<file path="src/rtl/cam_init_seq_if.sv">
// rtl/cam_init_seq_if.sv - request/ack bus between the init sequencer and the SCCB master
// Purpose : one SCCB transaction per req/ack handshake.
// Signals : sccb_req   - transaction request, held until sccb_ack
//           sccb_rw    - 0 write, 1 read
//           sccb_addr  - sensor register address
//           sccb_wdata - write data
//           sccb_ack   - one-cycle pulse, transaction finished
//           sccb_nack  - valid with sccb_ack, slave did not acknowledge
//           sccb_rdata - read data, valid with sccb_ack
// Modports: master (sequencer side), slave (SCCB master side)
interface cam_init_seq_if #(
   parameter int REG_AW = 8,
   parameter int DATA_W = 8
) ();
   logic              sccb_req;
   logic              sccb_rw;
   logic [REG_AW-1:0] sccb_addr;
   logic [DATA_W-1:0] sccb_wdata;
   logic              sccb_ack;
   logic              sccb_nack;
   logic [DATA_W-1:0] sccb_rdata;

   modport master (
      output sccb_req, sccb_rw, sccb_addr, sccb_wdata,
      input  sccb_ack, sccb_nack, sccb_rdata
   );

   modport slave (
      input  sccb_req, sccb_rw, sccb_addr, sccb_wdata,
      output sccb_ack, sccb_nack, sccb_rdata
   );
endinterface

</file>
<file path="src/rtl/cam_init_seq.sv">
// rtl/cam_init_seq.sv - camera init sequencer walking a command ROM into an SCCB master
// Purpose : steps through ROM entries (END / WRITE / DELAY / READ_VERIFY), issues SCCB
//           transactions with NACK retry, and counts failed entries.
// Ports   : clk, rst_n     - clock, asynchronous active-low reset
//           i_start        - one-cycle pulse starting the sequence (IDLE only)
//           o_romaddr      - ROM entry address
//           i_t_cmd/addr/data - combinational ROM entry contents
//           sccb           - request/ack bus to the SCCB master (master modport)
//           o_busy         - high from start accept until DONE
//           o_done         - one-cycle pulse at sequence end
//           o_err_cnt      - saturating count of failed entries
module cam_init_seq #(
   parameter int ROM_AW    = 8,
   parameter int DEPTH     = 96,
   parameter int REG_AW    = 8,
   parameter int DATA_W    = 8,
   parameter int DLY_UNIT  = 24000,
   parameter int DLY_W     = 16,
   parameter int MAX_RETRY = 3,
   parameter int ERR_W     = 4
) (
   input  logic                clk,
   input  logic                rst_n,
   input  logic                i_start,
   output logic [ROM_AW-1:0]   o_romaddr,
   input  logic [1:0]          i_t_cmd,
   input  logic [REG_AW-1:0]   i_t_addr,
   input  logic [DATA_W-1:0]   i_t_data,
   cam_init_seq_if.master      sccb,
   output logic                o_busy,
   output logic                o_done,
   output logic [ERR_W-1:0]    o_err_cnt
);
   localparam logic [1:0] CMD_END   = 2'd0;
   localparam logic [1:0] CMD_DELAY = 2'd2;
   localparam logic [1:0] CMD_READ  = 2'd3;
   localparam int         RTY_W     = (MAX_RETRY < 1) ? 1 : $clog2(MAX_RETRY + 1);

   typedef enum logic [2:0] {
      S_IDLE, S_FETCH, S_ISSUE, S_WAIT, S_DELAY, S_NEXT, S_DONE
   } state_t;

   state_t              r_state,   w_state_nxt;
   logic [ROM_AW-1:0]   r_romaddr, w_romaddr_nxt;
   logic                r_req,     w_req_nxt;
   logic                r_rw,      w_rw_nxt;
   logic [REG_AW-1:0]   r_addr,    w_addr_nxt;
   logic [DATA_W-1:0]   r_wdata,   w_wdata_nxt;
   logic                r_busy,    w_busy_nxt;
   logic                r_done,    w_done_nxt;
   logic [ERR_W-1:0]    r_err_cnt, w_err_cnt_nxt;
   logic [RTY_W-1:0]    r_retry,   w_retry_nxt;
   logic [DATA_W-1:0]   r_ticks,   w_ticks_nxt;
   logic [DLY_W-1:0]    r_dly,     w_dly_nxt;
   logic                w_err_inc;

   always_ff @(posedge clk or negedge rst_n) begin
      if (!rst_n) begin
         r_state   <= S_IDLE;
         r_romaddr <= '0;
         r_req     <= 1'b0;
         r_rw      <= 1'b0;
         r_addr    <= '0;
         r_wdata   <= '0;
         r_busy    <= 1'b0;
         r_done    <= 1'b0;
         r_err_cnt <= '0;
         r_retry   <= '0;
         r_ticks   <= '0;
         r_dly     <= '0;
      end else begin
         r_state   <= w_state_nxt;
         r_romaddr <= w_romaddr_nxt;
         r_req     <= w_req_nxt;
         r_rw      <= w_rw_nxt;
         r_addr    <= w_addr_nxt;
         r_wdata   <= w_wdata_nxt;
         r_busy    <= w_busy_nxt;
         r_done    <= w_done_nxt;
         r_err_cnt <= w_err_cnt_nxt;
         r_retry   <= w_retry_nxt;
         r_ticks   <= w_ticks_nxt;
         r_dly     <= w_dly_nxt;
      end
   end

   always_comb begin
      w_state_nxt   = r_state;
      w_romaddr_nxt = r_romaddr;
      w_req_nxt     = r_req;
      w_rw_nxt      = r_rw;
      w_addr_nxt    = r_addr;
      w_wdata_nxt   = r_wdata;
      w_busy_nxt    = r_busy;
      w_done_nxt    = 1'b0;
      w_err_cnt_nxt = r_err_cnt;
      w_retry_nxt   = r_retry;
      w_ticks_nxt   = r_ticks;
      w_dly_nxt     = r_dly;
      w_err_inc     = 1'b0;

      case (r_state)
         S_IDLE: begin
            if (i_start) begin
               w_romaddr_nxt = '0;
               w_err_cnt_nxt = '0;
               w_busy_nxt    = 1'b1;
               w_state_nxt   = S_FETCH;
            end
         end
         S_FETCH: begin
            if (i_t_cmd == CMD_END) begin
               w_done_nxt  = 1'b1;
               w_state_nxt = S_DONE;
            end else if (i_t_cmd == CMD_DELAY) begin
               if (i_t_data == '0) begin
                  w_state_nxt = S_NEXT;
               end else begin
                  w_ticks_nxt = i_t_data;
                  w_dly_nxt   = '0;
                  w_state_nxt = S_DELAY;
               end
            end else begin
               // For READ_VERIFY the data field is the expected value, parked in wdata.
               w_addr_nxt  = i_t_addr;
               w_wdata_nxt = i_t_data;
               w_rw_nxt    = (i_t_cmd == CMD_READ);
               w_retry_nxt = '0;
               w_state_nxt = S_ISSUE;
            end
         end
         S_ISSUE: begin
            w_req_nxt   = 1'b1;
            w_state_nxt = S_WAIT;
         end
         S_WAIT: begin
            if (sccb.sccb_ack) begin
               w_req_nxt = 1'b0;
               if (!sccb.sccb_nack) begin
                  if (r_rw && (sccb.sccb_rdata != r_wdata)) begin
                     w_err_inc = 1'b1;
                  end
                  w_state_nxt = S_NEXT;
               end else if (r_retry < RTY_W'(MAX_RETRY)) begin
                  w_retry_nxt = r_retry + 1'b1;
                  w_state_nxt = S_ISSUE;
               end else begin
                  w_err_inc   = 1'b1;
                  w_state_nxt = S_NEXT;
               end
            end
         end
         S_DELAY: begin
            // r_dly counts cycles within one tick; r_ticks counts remaining ticks.
            if (r_dly == DLY_W'(DLY_UNIT - 1)) begin
               w_dly_nxt   = '0;
               w_ticks_nxt = r_ticks - 1'b1;
               if (r_ticks == DATA_W'(1)) begin
                  w_state_nxt = S_NEXT;
               end
            end else begin
               w_dly_nxt = r_dly + 1'b1;
            end
         end
         S_NEXT: begin
            if (r_romaddr == ROM_AW'(DEPTH - 1)) begin
               w_done_nxt  = 1'b1;
               w_state_nxt = S_DONE;
            end else begin
               w_romaddr_nxt = r_romaddr + 1'b1;
               w_state_nxt   = S_FETCH;
            end
         end
         S_DONE: begin
            w_busy_nxt  = 1'b0;
            w_state_nxt = S_IDLE;
         end
         default: begin
            w_state_nxt = S_IDLE;
         end
      endcase

      if (w_err_inc && (r_err_cnt != '1)) begin
         w_err_cnt_nxt = r_err_cnt + 1'b1;
      end
   end

   assign o_romaddr       = r_romaddr;
   assign o_busy          = r_busy;
   assign o_done          = r_done;
   assign o_err_cnt       = r_err_cnt;
   assign sccb.sccb_req   = r_req;
   assign sccb.sccb_rw    = r_rw;
   assign sccb.sccb_addr  = r_addr;
   assign sccb.sccb_wdata = r_wdata;
endmodule

</file>
<file path="src/flat_wrapper.sv">
// flat-port wrapper written by rule: the top's interface ports become plain ports
module cam_init_seq_flat 
#(
   parameter int ROM_AW    = 8,
   parameter int DEPTH     = 96,
   parameter int REG_AW    = 8,
   parameter int DATA_W    = 8,
   parameter int DLY_UNIT  = 24000,
   parameter int DLY_W     = 16,
   parameter int MAX_RETRY = 3,
   parameter int ERR_W     = 4
)
  (clk, rst_n, i_start, o_romaddr, i_t_cmd, i_t_addr, i_t_data, o_busy, o_done, o_err_cnt, sccb_sccb_req, sccb_sccb_rw, sccb_sccb_addr, sccb_sccb_wdata, sccb_sccb_ack, sccb_sccb_nack, sccb_sccb_rdata);
  cam_init_seq_if #(.REG_AW(REG_AW), .DATA_W(DATA_W)) sccb_i ();
  input  logic clk;
  input  logic rst_n;
  input  logic i_start;
  output logic [ROM_AW-1:0] o_romaddr;
  input  logic [1:0] i_t_cmd;
  input  logic [REG_AW-1:0] i_t_addr;
  input  logic [DATA_W-1:0] i_t_data;
  output logic o_busy;
  output logic o_done;
  output logic [ERR_W-1:0] o_err_cnt;
  output wire logic [$bits(sccb_i.sccb_req)-1:0] sccb_sccb_req;
  output wire logic [$bits(sccb_i.sccb_rw)-1:0] sccb_sccb_rw;
  output wire logic [$bits(sccb_i.sccb_addr)-1:0] sccb_sccb_addr;
  output wire logic [$bits(sccb_i.sccb_wdata)-1:0] sccb_sccb_wdata;
  input wire logic [$bits(sccb_i.sccb_ack)-1:0] sccb_sccb_ack;
  input wire logic [$bits(sccb_i.sccb_nack)-1:0] sccb_sccb_nack;
  input wire logic [$bits(sccb_i.sccb_rdata)-1:0] sccb_sccb_rdata;
  assign sccb_sccb_req = sccb_i.sccb_req;
  assign sccb_sccb_rw = sccb_i.sccb_rw;
  assign sccb_sccb_addr = sccb_i.sccb_addr;
  assign sccb_sccb_wdata = sccb_i.sccb_wdata;
  assign sccb_i.sccb_ack = sccb_sccb_ack;
  assign sccb_i.sccb_nack = sccb_sccb_nack;
  assign sccb_i.sccb_rdata = sccb_sccb_rdata;
  cam_init_seq #(.ROM_AW(ROM_AW), .DEPTH(DEPTH), .REG_AW(REG_AW), .DATA_W(DATA_W), .DLY_UNIT(DLY_UNIT), .DLY_W(DLY_W), .MAX_RETRY(MAX_RETRY), .ERR_W(ERR_W)) u_core (.clk(clk), .rst_n(rst_n), .i_start(i_start), .o_romaddr(o_romaddr), .i_t_cmd(i_t_cmd), .i_t_addr(i_t_addr), .i_t_data(i_t_data), .sccb(sccb_i), .o_busy(o_busy), .o_done(o_done), .o_err_cnt(o_err_cnt));
endmodule
</file>
<file path="config.mk">
export PLATFORM = ihp-sg13g2
export DESIGN_NAME = cam_init_seq_flat
export DESIGN_NICKNAME = d
export VERILOG_FILES = /design/src/rtl/cam_init_seq_if.sv /design/src/rtl/cam_init_seq.sv /design/src/flat_wrapper.sv
export SDC_FILE = /design/constraint.sdc
export NUM_CORES = 1
export LEC_CHECK = 0
export ABC_CLOCK_PERIOD_IN_PS = 3000
export BUFFER_PORTS_ARGS = -buffer_cell sg13g2_buf_4
export CELL_PAD_IN_SITES_DETAIL_PLACEMENT = 0
export CELL_PAD_IN_SITES_GLOBAL_PLACEMENT = 1
export CORE_MARGIN = 20
export CORE_UTILIZATION = 48
export DETAILED_ROUTE_END_ITERATION = 10
export MAX_ROUTING_LAYER = Metal4
export PLACE_DENSITY = 0.95
export SLEW_MARGIN = 20
export SYNTH_ARGS = -nofsm -noshare
export SYNTH_HDL_FRONTEND = slang
export SYNTH_SLANG_ARGS = --single-unit
</file>
<file path="constraint.sdc">
create_clock -name clk -period 3 [get_ports clk]
set_input_delay 0.3 -clock clk [delete_from_list [all_inputs] [get_ports clk]]
set_output_delay 0.3 -clock clk [all_outputs]
set_load 0.1 [all_outputs]
</file>
==> results of run 1 <==
==> synth_stat cells <==
cell type / count / area [µm²]
and2_1: 11 / 99.8
nand2_2: 2 / 21.8
or2_1: 3 / 27.2
nor2_2: 1 / 10.9
a21o_1: 11 / 140
a22oi_1: 6 / 65.1
a21oi_1: 20 / 181
a21oi_2: 1 / 14.5
mux2_1: 21 / 381
buf_4: 1 / 14.5
nor2_1: 25 / 181
or3_1: 1 / 12.7
nor3_1: 14 / 127
nand2_1: 24 / 174
xor2_1: 3 / 43.5
nor2b_1: 4 / 36.3
buf_2: 5 / 45.4
nand2b_1: 14 / 127
nand4_1: 8 / 87.1
nand3b_1: 6 / 76.2
buf_1: 6 / 43.5
nor3_2: 1 / 16.3
nor4_1: 11 / 120
a221oi_1: 6 / 87.1
or4_1: 2 / 29.0
and3_1: 7 / 88.9
and4_2: 1 / 16.3
o21ai_1: 38 / 345
inv_1: 14 / 76.2
nand3_1: 27 / 245
and4_1: 1 / 14.5
dfrbpq_1: 61 / 2990
xnor2_1: 9 / 131
==> worst max-delay path: cells and delay by family (launching register included) <==
family / cells / cell delay [ns]
simple gates: 2 / 0.40
compound gates: 3 / 0.34
buf+inv: 3 / 0.52
flops: 1 / 0.23
==> kinds of logic after synthesis <==
logic type	synth area share (%)
flops	49.3
mux	6.28
compound gates	13.7
simple gates	24.9
buf+inv	2.96
xor+xnor	2.87
==> routing by layer <==
metal / vias up / global-route usage [%] / share of wire [%]
Metal2: 1352 / 19.2 / 53
Metal1: 1549 / - / -
Metal5: - / - / 0
Metal3: 56 / 11.6 / 45
Metal4: 0 / 0 / 1.7
==> final cells by class <==
type / instances / area share (%)
sequential: 61 / 40.2
multi-input combinational: 278 / 39.1
timing repair buffer: 83 / 14.2
clock buffer: 17 / 5.28
inverter: 14 / 1.03
clock inverter: 3 / 0.220
==> worst max path at each step <==
stage / from / slack [ns] / end
2_1_floorplan: u_core.o_romaddr[2]$_DFFE_PN0P_ / 1.58 / u_core.o_romaddr[4]$_DFFE_PN0P_
3_3_place_gp: i_t_data[3] / 1.46 / u_core.r_dly[5]$_DFFE_PN0P_
3_5_place_dp: u_core.r_state[1]$_DFFE_PN0P_ / 1.41 / u_core.r_dly[2]$_DFFE_PN0P_
4_1_cts: u_core.r_state[0]$_DFFE_PN0P_ / 1.42 / u_core.r_dly[6]$_DFFE_PN0P_
5_1_grt: u_core.r_state[1]$_DFFE_PN0P_ / 1.26 / u_core.r_dly[6]$_DFFE_PN0P_
6_report: u_core.r_state[1]$_DFFE_PN0P_ / 1.40 / u_core.r_dly[2]$_DFFE_PN0P_
==> state kept, by name, summed over array words and instances, names as in the netlist <==
name / flops
u_core.r_dly: 16
u_core.o_romaddr: 8
u_core.r_ticks: 8
u_core.sccb.sccb_addr: 8
u_core.sccb.sccb_wdata: 8
u_core.o_err_cnt: 4
u_core.r_state: 3
u_core.r_retry: 2
u_core.o_busy: 1
u_core.o_done: 1
u_core.sccb.sccb_req: 1
u_core.sccb.sccb_rw: 1
==> per-stage QoR <==
step / hold WS [ns] / area, µm² / total power, mW / setup slack [ns] / utilization, %
2_1_floorplan: 0.270 / 6070 / 2.49 / 1.58 / -
3_3_place_gp: 0.283 / 7020 / 2.83 / 1.46 / 57.2
3_5_place_dp: 0.283 / 7020 / 2.85 / 1.41 / 57.2
4_1_cts: 0.130 / 7420 / 3.49 / 1.42 / 60.6
5_1_grt: 0.116 / 7420 / 3.61 / 1.26 / 60.6
6_report: 0.137 / 7420 / 3.47 / 1.40 / 60.6
==> report_power, final <==
group | internal [mW] | switching [mW] | total [mW]
clock | 0.404 | 0.229 | 0.633
sequential | 1.44 | 0.155 | 1.59
combinational | 0.411 | 0.831 | 1.24
==> results by group, run 1 <==
Die
  • Row count: 29
  • Chip Width: 152 µm
  • Tapcells: 0
  • Die height: 152 µm
  • Starting Density: 49.5%
  • CORE AREA: 12,300 µm²
  • Die area: 23,200 µm²
  • IO Count: 63

Global route
  • Total grt overflow: 0
  • Largest net degree at the start of global routing: 17
  • Global-route wire length before repair: 19.6 mm
  • Antenna violations before repair: 0
  • Vias in the first global route: 3,055
  • Total GRT Usage: 10.4%

Drt
  • Vias per cell: 6.48
  • DRC: 0
  • Post-route ant nets: 0
  • DR WL Metal3: 5.50 mm
  • Routed len/inst: 26.6 µm
  • DR iter-0 viols: 206
  • Pre-antenna DRT Iters: 4
  • Routed via count: 2,957
  • DR WL Metal4: 209 µm
  • Final wirelength: 12.1 mm
  • WL Metal2: 6.44 mm

Layout
  • Multi-input logic area: 2900 µm²
  • Commonest non-fill, non-tap cell in the layout: buf_4
  • Share of cells above drive strength 1: 18.6%
  • Antenna diodes: 0
  • Most frequent cells in the layout: buf_4 (63), dfrbpq_1 (61), o21ai_1 (38)
  • Area grow syn2layout: 22.4%
  • Nets: 486
  • Storage element area: 2990 µm²
  • Non-Filler Instances: 456
  • FILL cells: 640

Synthesis
  • Seq cells post-synth: 61
  • Post-Synthesis Net Count: 396
  • Sequential-to-total area share from yosys stat: 49.3%
  • Syn Std Cell Area: 6070 µm²
  • Ys Warns: 1
  • Netlist cell types: 33
  • Post-Syn Area per Cell: 16.6 µm²
  • Mapped Cells: 365

STA
  • Least-Margin Pin Slew: 0.387 ns
  • Final worst path period share: 53.4%
  • Crit path time final: 1.60 ns
  • Setup TNS: 0 ns
  • Fmax: 624 MHz
  • Slew Viols, Final: 0
  • Final hold violation count: 0
  • Layout Skew: 0.00338 ns
  • Unrepaired setup endpoints after global routing: no
  • Final setup fails: 0
  • Max-fanout violation count: 1
  • Max_slew headroom: 84.6%

Clocking
  • Resized Gates After CTS: 0
  • Clock latency on the worst-skew pair: 0.33 ns
  • Clk buf depth: 2
  • CTS tree: built
  • Hold_buf cts: 0
  • Post-CTS Setup Bufs: 0
  • CTS buffer count: 17
  • H-tree levels: 4
  • CTS sink cnt: 61
  • Clk root buf: buf_4
  • Clk slew on worst S/H paths: 0.03 ns

Critical path
  • CP required: 3.21 ns
  • Crit start category: register
  • Worst-path fanout max: 8
  • R2R cell count: 8
  • Worst r2r src: u_core.r_state[1]$_DFFE_PN0P_
  • CP arrival: 1.81 ns
  • Crit path kind: reg2reg
  • Reg-to-reg critical path endpoint: u_core.r_dly[2]$_DFFE_PN0P_
  • CP peak stage delay: 0.23 ns
  • Slowest CP cell: dfrbpq_1
  • Worst reg2reg setup slack: 1.40 ns
  • CP endpoint kind: register
  • Crit-path cells: nor2_1 -> and2_1 -> buf_1 -> buf_1 -> a21oi_1 -> buf_1 -> o21ai_1 -> o21ai_1
  • CP most frequent cell: buf_1

Min path
  • Worst Hold Launch: i_t_cmd[1]
  • Hold path depth: 2
  • Min-delay worst type: in2reg
  • Min-Delay Endpoint: u_core.o_done$_DFF_PN0_

Pwr
  • Pwr Density: 467 nW/µm²
  • Peak VDD IR: 6.23 mV
  • P_leak: 351 nW

Place
  • Cell Count Post-Placement: 436
  • Final Wtd Congestion: 0.701
  • Hpwl dp: 9.51 mm
  • Buffers on Ports: 62

Status
  • Run status: complete, but fails checks
  • Failing checks: max-fanout violations

Run
  • Max capacitance violation total: 0
Note: power is estimated with default switching activity, not from simulation.
==> run 2, diff against run 1 <==
--- a/config.mk
+++ b/config.mk
@@ -5,15 +5,15 @@
 export SDC_FILE = /design/constraint.sdc
 export NUM_CORES = 1
 export LEC_CHECK = 0
-export ABC_CLOCK_PERIOD_IN_PS = 3000
+export ABC_CLOCK_PERIOD_IN_PS = 1420
 export BUFFER_PORTS_ARGS = -buffer_cell sg13g2_buf_4
 export CELL_PAD_IN_SITES_DETAIL_PLACEMENT = 0
 export CELL_PAD_IN_SITES_GLOBAL_PLACEMENT = 1
 export CORE_MARGIN = 20
-export CORE_UTILIZATION = 48
+export CORE_UTILIZATION = 41
 export DETAILED_ROUTE_END_ITERATION = 10
 export MAX_ROUTING_LAYER = Metal4
-export PLACE_DENSITY = 0.95
+export PLACE_DENSITY = 0.87
 export SLEW_MARGIN = 20
 export SYNTH_ARGS = -nofsm -noshare
 export SYNTH_HDL_FRONTEND = slang
==> constraint.sdc (replaced) <==
create_clock -name clk -period 1.42 [get_ports clk]
set_input_delay 0.142 -clock clk [delete_from_list [all_inputs] [get_ports clk]]
set_output_delay 0.142 -clock clk [all_outputs]
set_load 0.1 [all_outputs]
==> run 2 against run 1 <==
  * The flow still finishes with violations (max-fanout violations)
  * Count of clock-buffer cells in the layout unchanged
  * Clock power is 110% higher
  * First-iteration DRC count up 8.3%
  * Cell count rose by 9.2%
==> results by group, run 2 (synthesized netlist as in run 1, its figures left out) <==
Drt
  • DRC: 0 (unchanged)
  • Pre-antenna DRT Iters: 4 (unchanged)
  • Routed len/inst: 25.6 µm (was 26.6 µm)
  • WL Metal2: 7.12 mm (was 6.44 mm)
  • Vias per cell: 6.21 (was 6.48)
  • DR iter-0 viols: 223 (was 206)
  • Routed via count: 3,092 (was 2,957)
  • DR WL Metal4: 308 µm (was 209 µm)
  • Final wirelength: 12.7 mm (was 12.1 mm)
  • DR WL Metal3: 5.29 mm (was 5.50 mm)
  • Post-route ant nets: 0 (unchanged)

Place
  • Setup WS pre-CTS: 0.106 ns (was 1.41 ns)
  • Buffers on Ports: 62 (unchanged)
  • Hpwl dp: 9.72 mm (was 9.51 mm)
  • Final Wtd Congestion: 0.642 (was 0.701)
  • Placed inst area: 7200 µm² (was 7020 µm²)
  • Cell Count Post-Placement: 459 (was 436)

Clocking
  • Clk root buf: buf_4 (unchanged)
  • CTS buffer count: 17 (unchanged)
  • CTS tree: built (unchanged)
  • Clock latency on the worst-skew pair: 0.33 ns (about the same)
  • H-tree levels: 4 (unchanged)
  • Clk slew on worst S/H paths: 0.03 ns (about the same)
  • Clk buf depth: 2 (unchanged)
  • CTS sink cnt: 61 (unchanged)

Die
  • Die area: 26,100 µm² (was 23,200 µm²)
  • Starting Density: 42.6% (was 49.5%)
  • Row count: 31 (was 29)
  • CORE AREA: 14,200 µm² (was 12,300 µm²)
  • Die height: 162 µm (was 152 µm)
  • Tapcells: 0 (unchanged)
  • Chip Width: 162 µm (was 152 µm)
  • IO Count: 63 (unchanged)

Layout
  • Commonest non-fill, non-tap cell in the layout: buf_4 (unchanged)
  • Largest register FFs: 16 (unchanged)
  • Area grow syn2layout: 30.7% (was 22.4%)
  • Antenna diodes: 0 (unchanged)
  • Fin area: 7930 µm² (was 7420 µm²)
  • Most frequent cells in the layout: buf_4 (65), dfrbpq_1 (61), o21ai_1 (38), buf_1 (38), nand3_1 (27) (was buf_4 (63), dfrbpq_1 (61), o21ai_1 (38))
  • Final core utilization: 55.7% (was 60.6%)
  • Non-Filler Instances: 498 (was 456)
  • Share of cells above drive strength 1: 18.9% (was 18.6%)
  • Nets: 528 (was 486)
  • Biggest register: u_core.r_dly (unchanged)

Global route
  • Global-route wire length before repair: 20.0 mm (was 19.6 mm)
  • Largest net degree at the start of global routing: 17 (unchanged)
  • Total GRT Usage: 9.31% (was 10.4%)
  • Vias in the first global route: 3,131 (was 3,055)
  • Antenna violations before repair: 0 (unchanged)
  • Total grt overflow: 0 (unchanged)

STA
  • Least-Margin Pin Slew: 0.324 ns (was 0.387 ns)
  • Final hold violation count: 0 (unchanged)
  • Slew Viols, Final: 0 (unchanged)
  • Layout Skew: 0.00587 ns (was 0.00338 ns)
  • Setup TNS: 0 ns (unchanged)
  • Max-fanout violation count: 1 (unchanged)
  • Min Hold Slack: 0.0332 ns (was 0.137 ns)
  • Fmax: 747 MHz
  • Max_slew headroom: 87.1% (was 84.6%)
  • Crit path time final: 1.34 ns
  • Fin worst setup slack: 0.0806 ns (was 1.40 ns)
  • Final setup fails: 0 (unchanged)
  • Final worst path period share: 94.3%
  • Unrepaired setup endpoints after global routing: no (unchanged)

Critical path
  • Worst-path fanout max: 7 (was 8)
  • Crit path kind: in2reg (was reg2reg)
  • CP required: 1.62 ns (was 3.21 ns)
  • Worst Setup SP: i_t_data[3] (was u_core.r_state[1]$_DFFE_PN0P_)
  • Worst r2r src: u_core.r_state[0]$_DFFE_PN0P_ (was u_core.r_state[1]$_DFFE_PN0P_)
  • CP arrival: 1.54 ns (was 1.81 ns)
  • CP endpoint kind: register (unchanged)
  • Crit start category: input port (was register)

Pwr
  • Sw power: 2.59 mW (was 1.22 mW)
  • P_leak: 452 nW (was 351 nW)
  • Clk pwr share: 18.1% (was 18.2%)
  • Peak VDD IR: 9.27 mV (was 6.23 mV)
  • Sequential Power Share: 45.5% (was 46.0%)
  • Sw frac: 34.9% (was 35.0%)
  • Logic pwr share: 36.5% (was 35.8%)
  • P_int: 4.83 mW (was 2.25 mW)
  • Pwr Total: 7.42 mW (was 3.47 mW)
  • Pwr Density: 936 nW/µm² (was 467 nW/µm²)

Status
  • Run status: complete, but fails checks (unchanged)
  • Failing checks: max-fanout violations (unchanged)

Min path
  • Worst Hold Launch: sccb_sccb_ack (was i_t_cmd[1])
  • Min-delay worst type: in2reg (unchanged)

Run
  • Max capacitance violation total: 0 (unchanged)
==> run 2: cell count changes in the layout (fill, tap and decap cells not counted), sizes merged <==
cell,before,now
buf,100,124
dlygate4sd3,0,18
==> run 2: path summary, 6_finish.rpt <==
kind / slack, ns / depth (start not counted) / to
min in group asynchronous: 0.39 / 2 / u_core.r_dly[12]$_DFFE_PN0P_
max in group asynchronous: 0.55 / 4 / u_core.r_dly[1]$_DFFE_PN0P_
max: 0.08 / 10 / u_core.r_dly[5]$_DFFE_PN0P_
min reg2reg: 0.28 / 2 / u_core.sccb.sccb_req$_DFFE_PN0P_
max reg2reg: 0.13 / 7 / u_core.r_dly[2]$_DFFE_PN0P_
min: 0.03 / 3 / u_core.r_retry[0]$_DFFE_PN0P_
==> run 2: power groups by stage <==
stage | logic, mW | clock network (mW) | registers [mW]
finish | 2.71 | 1.34 | 3.37
global route | 2.87 | 1.44 | 3.43
CTS | 2.70 | 1.37 | 3.37
detailed placement | 2.67 | 0 | 3.39
global placement | 2.65 | 0 | 3.38
floorplan | 0.888 | 0 | 4.37
==> run 2: layer usage <==
layer	part of all wire [%]	GRT usage, %
Metal5	0	-
Metal4	2.4	0
Metal2	56	17.5
Metal3	42	10.2
==> run 2: cell type report <==
class	instances	area, µm²
fill	764	6300
sequential	61	2990
multi-input combinational	278	2910
timing repair buffer	125	1540
clock buffer	17	392
inverter	14	76.2
clock inverter	3	16.3
==> run 2: critical path, stage by stage <==
cell	delay, ns
dlygate4sd3_1	0.36
buf_4	0.09
nor4_1	0.16
buf_1	0.14
nand2_1	0.09
a21oi_1	0.15
buf_2	0.16
buf_2	0.12
o21ai_1	0.08
o21ai_1	0.05
==> run 2: timing repair <==
action	4_1_cts	5_1_grt
hold buffers	12	6
hold endpoints to repair	14	9
endpoints found under the setup margin	0	5
setup buffers	0	1
gates resized for setup	0	2
==> run 3, diff against run 2 <==
--- a/config.mk
+++ b/config.mk
@@ -5,15 +5,15 @@
 export SDC_FILE = /design/constraint.sdc
 export NUM_CORES = 1
 export LEC_CHECK = 0
-export ABC_CLOCK_PERIOD_IN_PS = 1420
+export ABC_CLOCK_PERIOD_IN_PS = 1600
 export BUFFER_PORTS_ARGS = -buffer_cell sg13g2_buf_4
 export CELL_PAD_IN_SITES_DETAIL_PLACEMENT = 0
 export CELL_PAD_IN_SITES_GLOBAL_PLACEMENT = 1
 export CORE_MARGIN = 20
-export CORE_UTILIZATION = 41
+export CORE_UTILIZATION = 48
 export DETAILED_ROUTE_END_ITERATION = 10
 export MAX_ROUTING_LAYER = Metal4
-export PLACE_DENSITY = 0.87
+export PLACE_DENSITY = 0.95
 export SLEW_MARGIN = 20
 export SYNTH_ARGS = -nofsm -noshare
 export SYNTH_HDL_FRONTEND = slang
==> constraint.sdc (replaced) <==
create_clock -name clk -period 1.6 [get_ports clk]
set_input_delay 0.16 -clock clk [delete_from_list [all_inputs] [get_ports clk]]
set_output_delay 0.16 -clock clk [all_outputs]
set_load 0.1 [all_outputs]
==> run 3 against run 2 <==
  * The flow still finishes with violations (max-fanout violations)
  * Combinational power down 13%
  * Worst hold slack got worse by 0.011 ns
  * Register-to-register slack improved by 0.08 ns
  * Critical endpoint is now u_core.r_ticks[5]$_DFFE_PN0P_
  * Largest cell class unchanged
  * Count of clock-buffer cells in the layout stayed put
  * Critical path depth shrank 4
  * Flip-flop and latch count stayed put
  * Cell count down 5.4%
==> results by group, run 3 (synthesized netlist as in run 1, its figures left out) <==
Layout
  • Share of cells above drive strength 1: 18.7% (was 18.9%)
  • Final core utilization: 62.0% (was 55.7%)
  • Most frequent cells in the layout: buf_4 (63), dfrbpq_1 (61), o21ai_1 (38) (was buf_4 (65), dfrbpq_1 (61), o21ai_1 (38), buf_1 (38), nand3_1 (27))
  • Non-Filler Instances: 471 (was 498)
  • Biggest register: u_core.r_dly (unchanged)
  • Area grow syn2layout: 25.2% (was 30.7%)
  • Nets: 501 (was 528)
  • Antenna diodes: 0 (unchanged)
  • Commonest non-fill, non-tap cell in the layout: buf_4 (unchanged)
  • FILL cells: 639 (was 764)
  • Largest register FFs: 16 (unchanged)

Pwr
  • Sequential Power Share: 45.9% (was 45.5%)
  • Sw power: 2.29 mW (was 2.59 mW)
  • Sw frac: 35.1% (was 34.9%)
  • Peak VDD IR: 16.2 mV (was 9.27 mV)
  • P_int: 4.25 mW (was 4.83 mW)
  • Clk pwr share: 18.1% (about the same)
  • Pwr Density: 861 nW/µm² (was 936 nW/µm²)
  • Pwr Total: 6.54 mW (was 7.42 mW)
  • P_leak: 340 nW (was 452 nW)
  • Logic pwr share: 36.0% (was 36.5%)

Critical path
  • Crit start category: register (was input port)
  • CP endpoint kind: register (unchanged)
  • Worst r2r src: u_core.r_dly[0]$_DFFE_PN0P_ (was u_core.r_state[0]$_DFFE_PN0P_)
  • Slowest CP cell: dfrbpq_1 (was dlygate4sd3_1)
  • CP peak stage delay: 0.26 ns (was 0.36 ns)
  • CP required: 1.80 ns (was 1.62 ns)
  • CP arrival: 1.59 ns (was 1.54 ns)
  • Crit path kind: reg2reg (was in2reg)
  • Worst-path fanout max: 8 (was 7)
  • Reg-to-reg critical path endpoint: u_core.r_ticks[5]$_DFFE_PN0P_ (was u_core.r_dly[2]$_DFFE_PN0P_)
  • CP most frequent cell: nand3_1
  • Worst reg2reg setup slack: 0.21 ns (was 0.13 ns)
  • R2R cell count: 6 (was 7)
  • Family with the most delay on the worst path: simple AND/OR/NAND/NOR gates (was buffers and inverters)
  • Crit-path cells: and4_2 -> nand3_1 -> o21ai_1 -> buf_1 -> nand3_1 -> a22oi_1 (was dlygate4sd3_1 -> buf_4 -> nor4_1 -> buf_1 -> nand2_1 -> a21oi_1 -> buf_2 -> buf_2 -> o21ai_1 -> o21ai_1)
  • Buf/Inv on CP: 1 (was 5)

STA
  • Max-fanout violation count: 1 (unchanged)
  • Max_slew headroom: 86.6% (was 87.1%)
  • Layout Skew: 0.00484 ns (was 0.00587 ns)
  • Setup TNS: 0 ns (unchanged)
  • Crit path time final: 1.39 ns
  • Least-Margin Pin Slew: 0.335 ns (was 0.324 ns)
  • Final worst path period share: 87.0%
  • Final hold violation count: 0 (unchanged)
  • Fmax: 719 MHz
  • Slew Viols, Final: 0 (unchanged)
  • Unrepaired setup endpoints after global routing: no (unchanged)
  • Final setup fails: 0 (unchanged)

Drt
  • Routed len/inst: 26.4 µm (was 25.6 µm)
  • Routed via count: 3,063 (was 3,092)
  • DR iter-0 viols: 185 (was 223)
  • Final wirelength: 12.4 mm (was 12.7 mm)
  • Pre-antenna DRT Iters: 4 (unchanged)
  • DRC: 0 (unchanged)
  • Post-route ant nets: 0 (unchanged)
  • Vias per cell: 6.50 (was 6.21)

Die
  • Chip Width: 152 µm (was 162 µm)
  • IO Count: 63 (unchanged)
  • Die area: 23,200 µm² (was 26,100 µm²)
  • Die height: 152 µm (was 162 µm)
  • Tapcells: 0 (unchanged)
  • CORE AREA: 12,300 µm² (was 14,200 µm²)
  • Row count: 29 (was 31)
  • Starting Density: 49.5% (was 42.6%)

Run
  • Max capacitance violation total: 0 (unchanged)

Global route
  • Vias in the first global route: 3,134 (was 3,131)
  • Largest net degree at the start of global routing: 17 (unchanged)
  • Total grt overflow: 0 (unchanged)
  • Antenna violations before repair: 0 (unchanged)
  • Total GRT Usage: 10.4% (was 9.31%)
  • Global-route wire length before repair: 20.0 mm (about the same)

Min path
  • Hold path depth: 2 (was 3)
  • Min-Delay Endpoint: u_core.sccb.sccb_addr[5]$_DFFE_PN0P_ (was u_core.r_retry[0]$_DFFE_PN0P_)
  • Min-delay worst type: in2reg (unchanged)
  • Worst Hold Launch: i_t_addr[5] (was sccb_sccb_ack)

Place
  • Cell Count Post-Placement: 445 (was 459)
  • Final Wtd Congestion: 0.710 (was 0.642)
  • Buffers on Ports: 62 (unchanged)
  • Hpwl dp: 9.70 mm (was 9.72 mm)

Clocking
  • CTS tree: built (unchanged)
  • Clk slew on worst S/H paths: 0.03 ns (about the same)
  • H-tree levels: 4 (unchanged)
  • CTS sink cnt: 61 (unchanged)
  • Clk buf depth: 2 (unchanged)
  • Post-CTS Setup Bufs: 0 (unchanged)
  • Clk root buf: buf_4 (unchanged)
  • Clock latency on the worst-skew pair: 0.33 ns (about the same)
  • CTS buffer count: 17 (unchanged)

Status
  • Run status: complete, but fails checks (unchanged)
  • Failing checks: max-fanout violations (unchanged)
==> run 3: metrics by stage <==
| step | area [µm²] | hold WS [ns] | setup slack (ns) |
|---|---|---|---|
| after floorplan | 6070 | 0.241 | 0.180 |
| after global placement | 7090 | 0.281 | 0.232 |
| after detailed placement | 7090 | 0.288 | 0.165 |
| after CTS | 7510 | 0.0104 | 0.141 |
| after global routing | 7600 | 0.000969 | 0.0769 |
| final | 7600 | 0.0225 | 0.208 |
==> run 3: power groups by stage <==
stage,logic [mW],registers (mW),clock network (mW)
2_1_floorplan,0.788,3.88,0
3_3_place_gp,2.31,3.00,0
3_5_place_dp,2.35,3.01,0
4_1_cts,2.36,3.00,1.20
5_1_grt,2.49,3.05,1.27
6_report,2.35,3.00,1.18
==> run 3: worst max-delay path by stage <==
stage / from / end / slack (ns) / cells after the start
floorplan: u_core.o_romaddr[2]$_DFFE_PN0P_ / u_core.o_romaddr[4]$_DFFE_PN0P_ / 0.18 / 6
detailed placement: u_core.r_state[0]$_DFFE_PN0P_ / u_core.r_dly[1]$_DFFE_PN0P_ / 0.17 / 6
global placement: u_core.r_dly[0]$_DFFE_PN0P_ / u_core.r_ticks[5]$_DFFE_PN0P_ / 0.23 / 6
global route: u_core.r_state[0]$_DFFE_PN0P_ / u_core.r_dly[1]$_DFFE_PN0P_ / 0.08 / 6
CTS: u_core.r_state[0]$_DFFE_PN0P_ / u_core.r_dly[1]$_DFFE_PN0P_ / 0.14 / 6
finish: u_core.r_dly[0]$_DFFE_PN0P_ / u_core.r_ticks[5]$_DFFE_PN0P_ / 0.21 / 6
==> run 3: routing by layer <==
metal	routed length (µm)	global-route usage, %	part of all wire (%)	vias up
Metal5	0	-	0	-
Metal4	304	0.0787	2.4	0
Metal1	-	-	-	1576
Metal2	6580	19.2	53	1418
Metal3	5550	11.6	45	69
==> run 3: final cells by class <==
class / instances / area, µm² / share of cell area, %
clock inverter: 3 / 16.3 / 0.215
clock buffer: 17 / 392 / 5.16
sequential: 61 / 2990 / 39.3
timing repair buffer: 98 / 1220 / 16.0
inverter: 14 / 76.2 / 1.00
multi-input combinational: 278 / 2900 / 38.2
==> run 3: repair_timing <==
action	CTS	global route
hold endpoints to repair	1	5
gates resized for setup	0	1
endpoints found under the setup margin	0	3
hold buffers	1	5
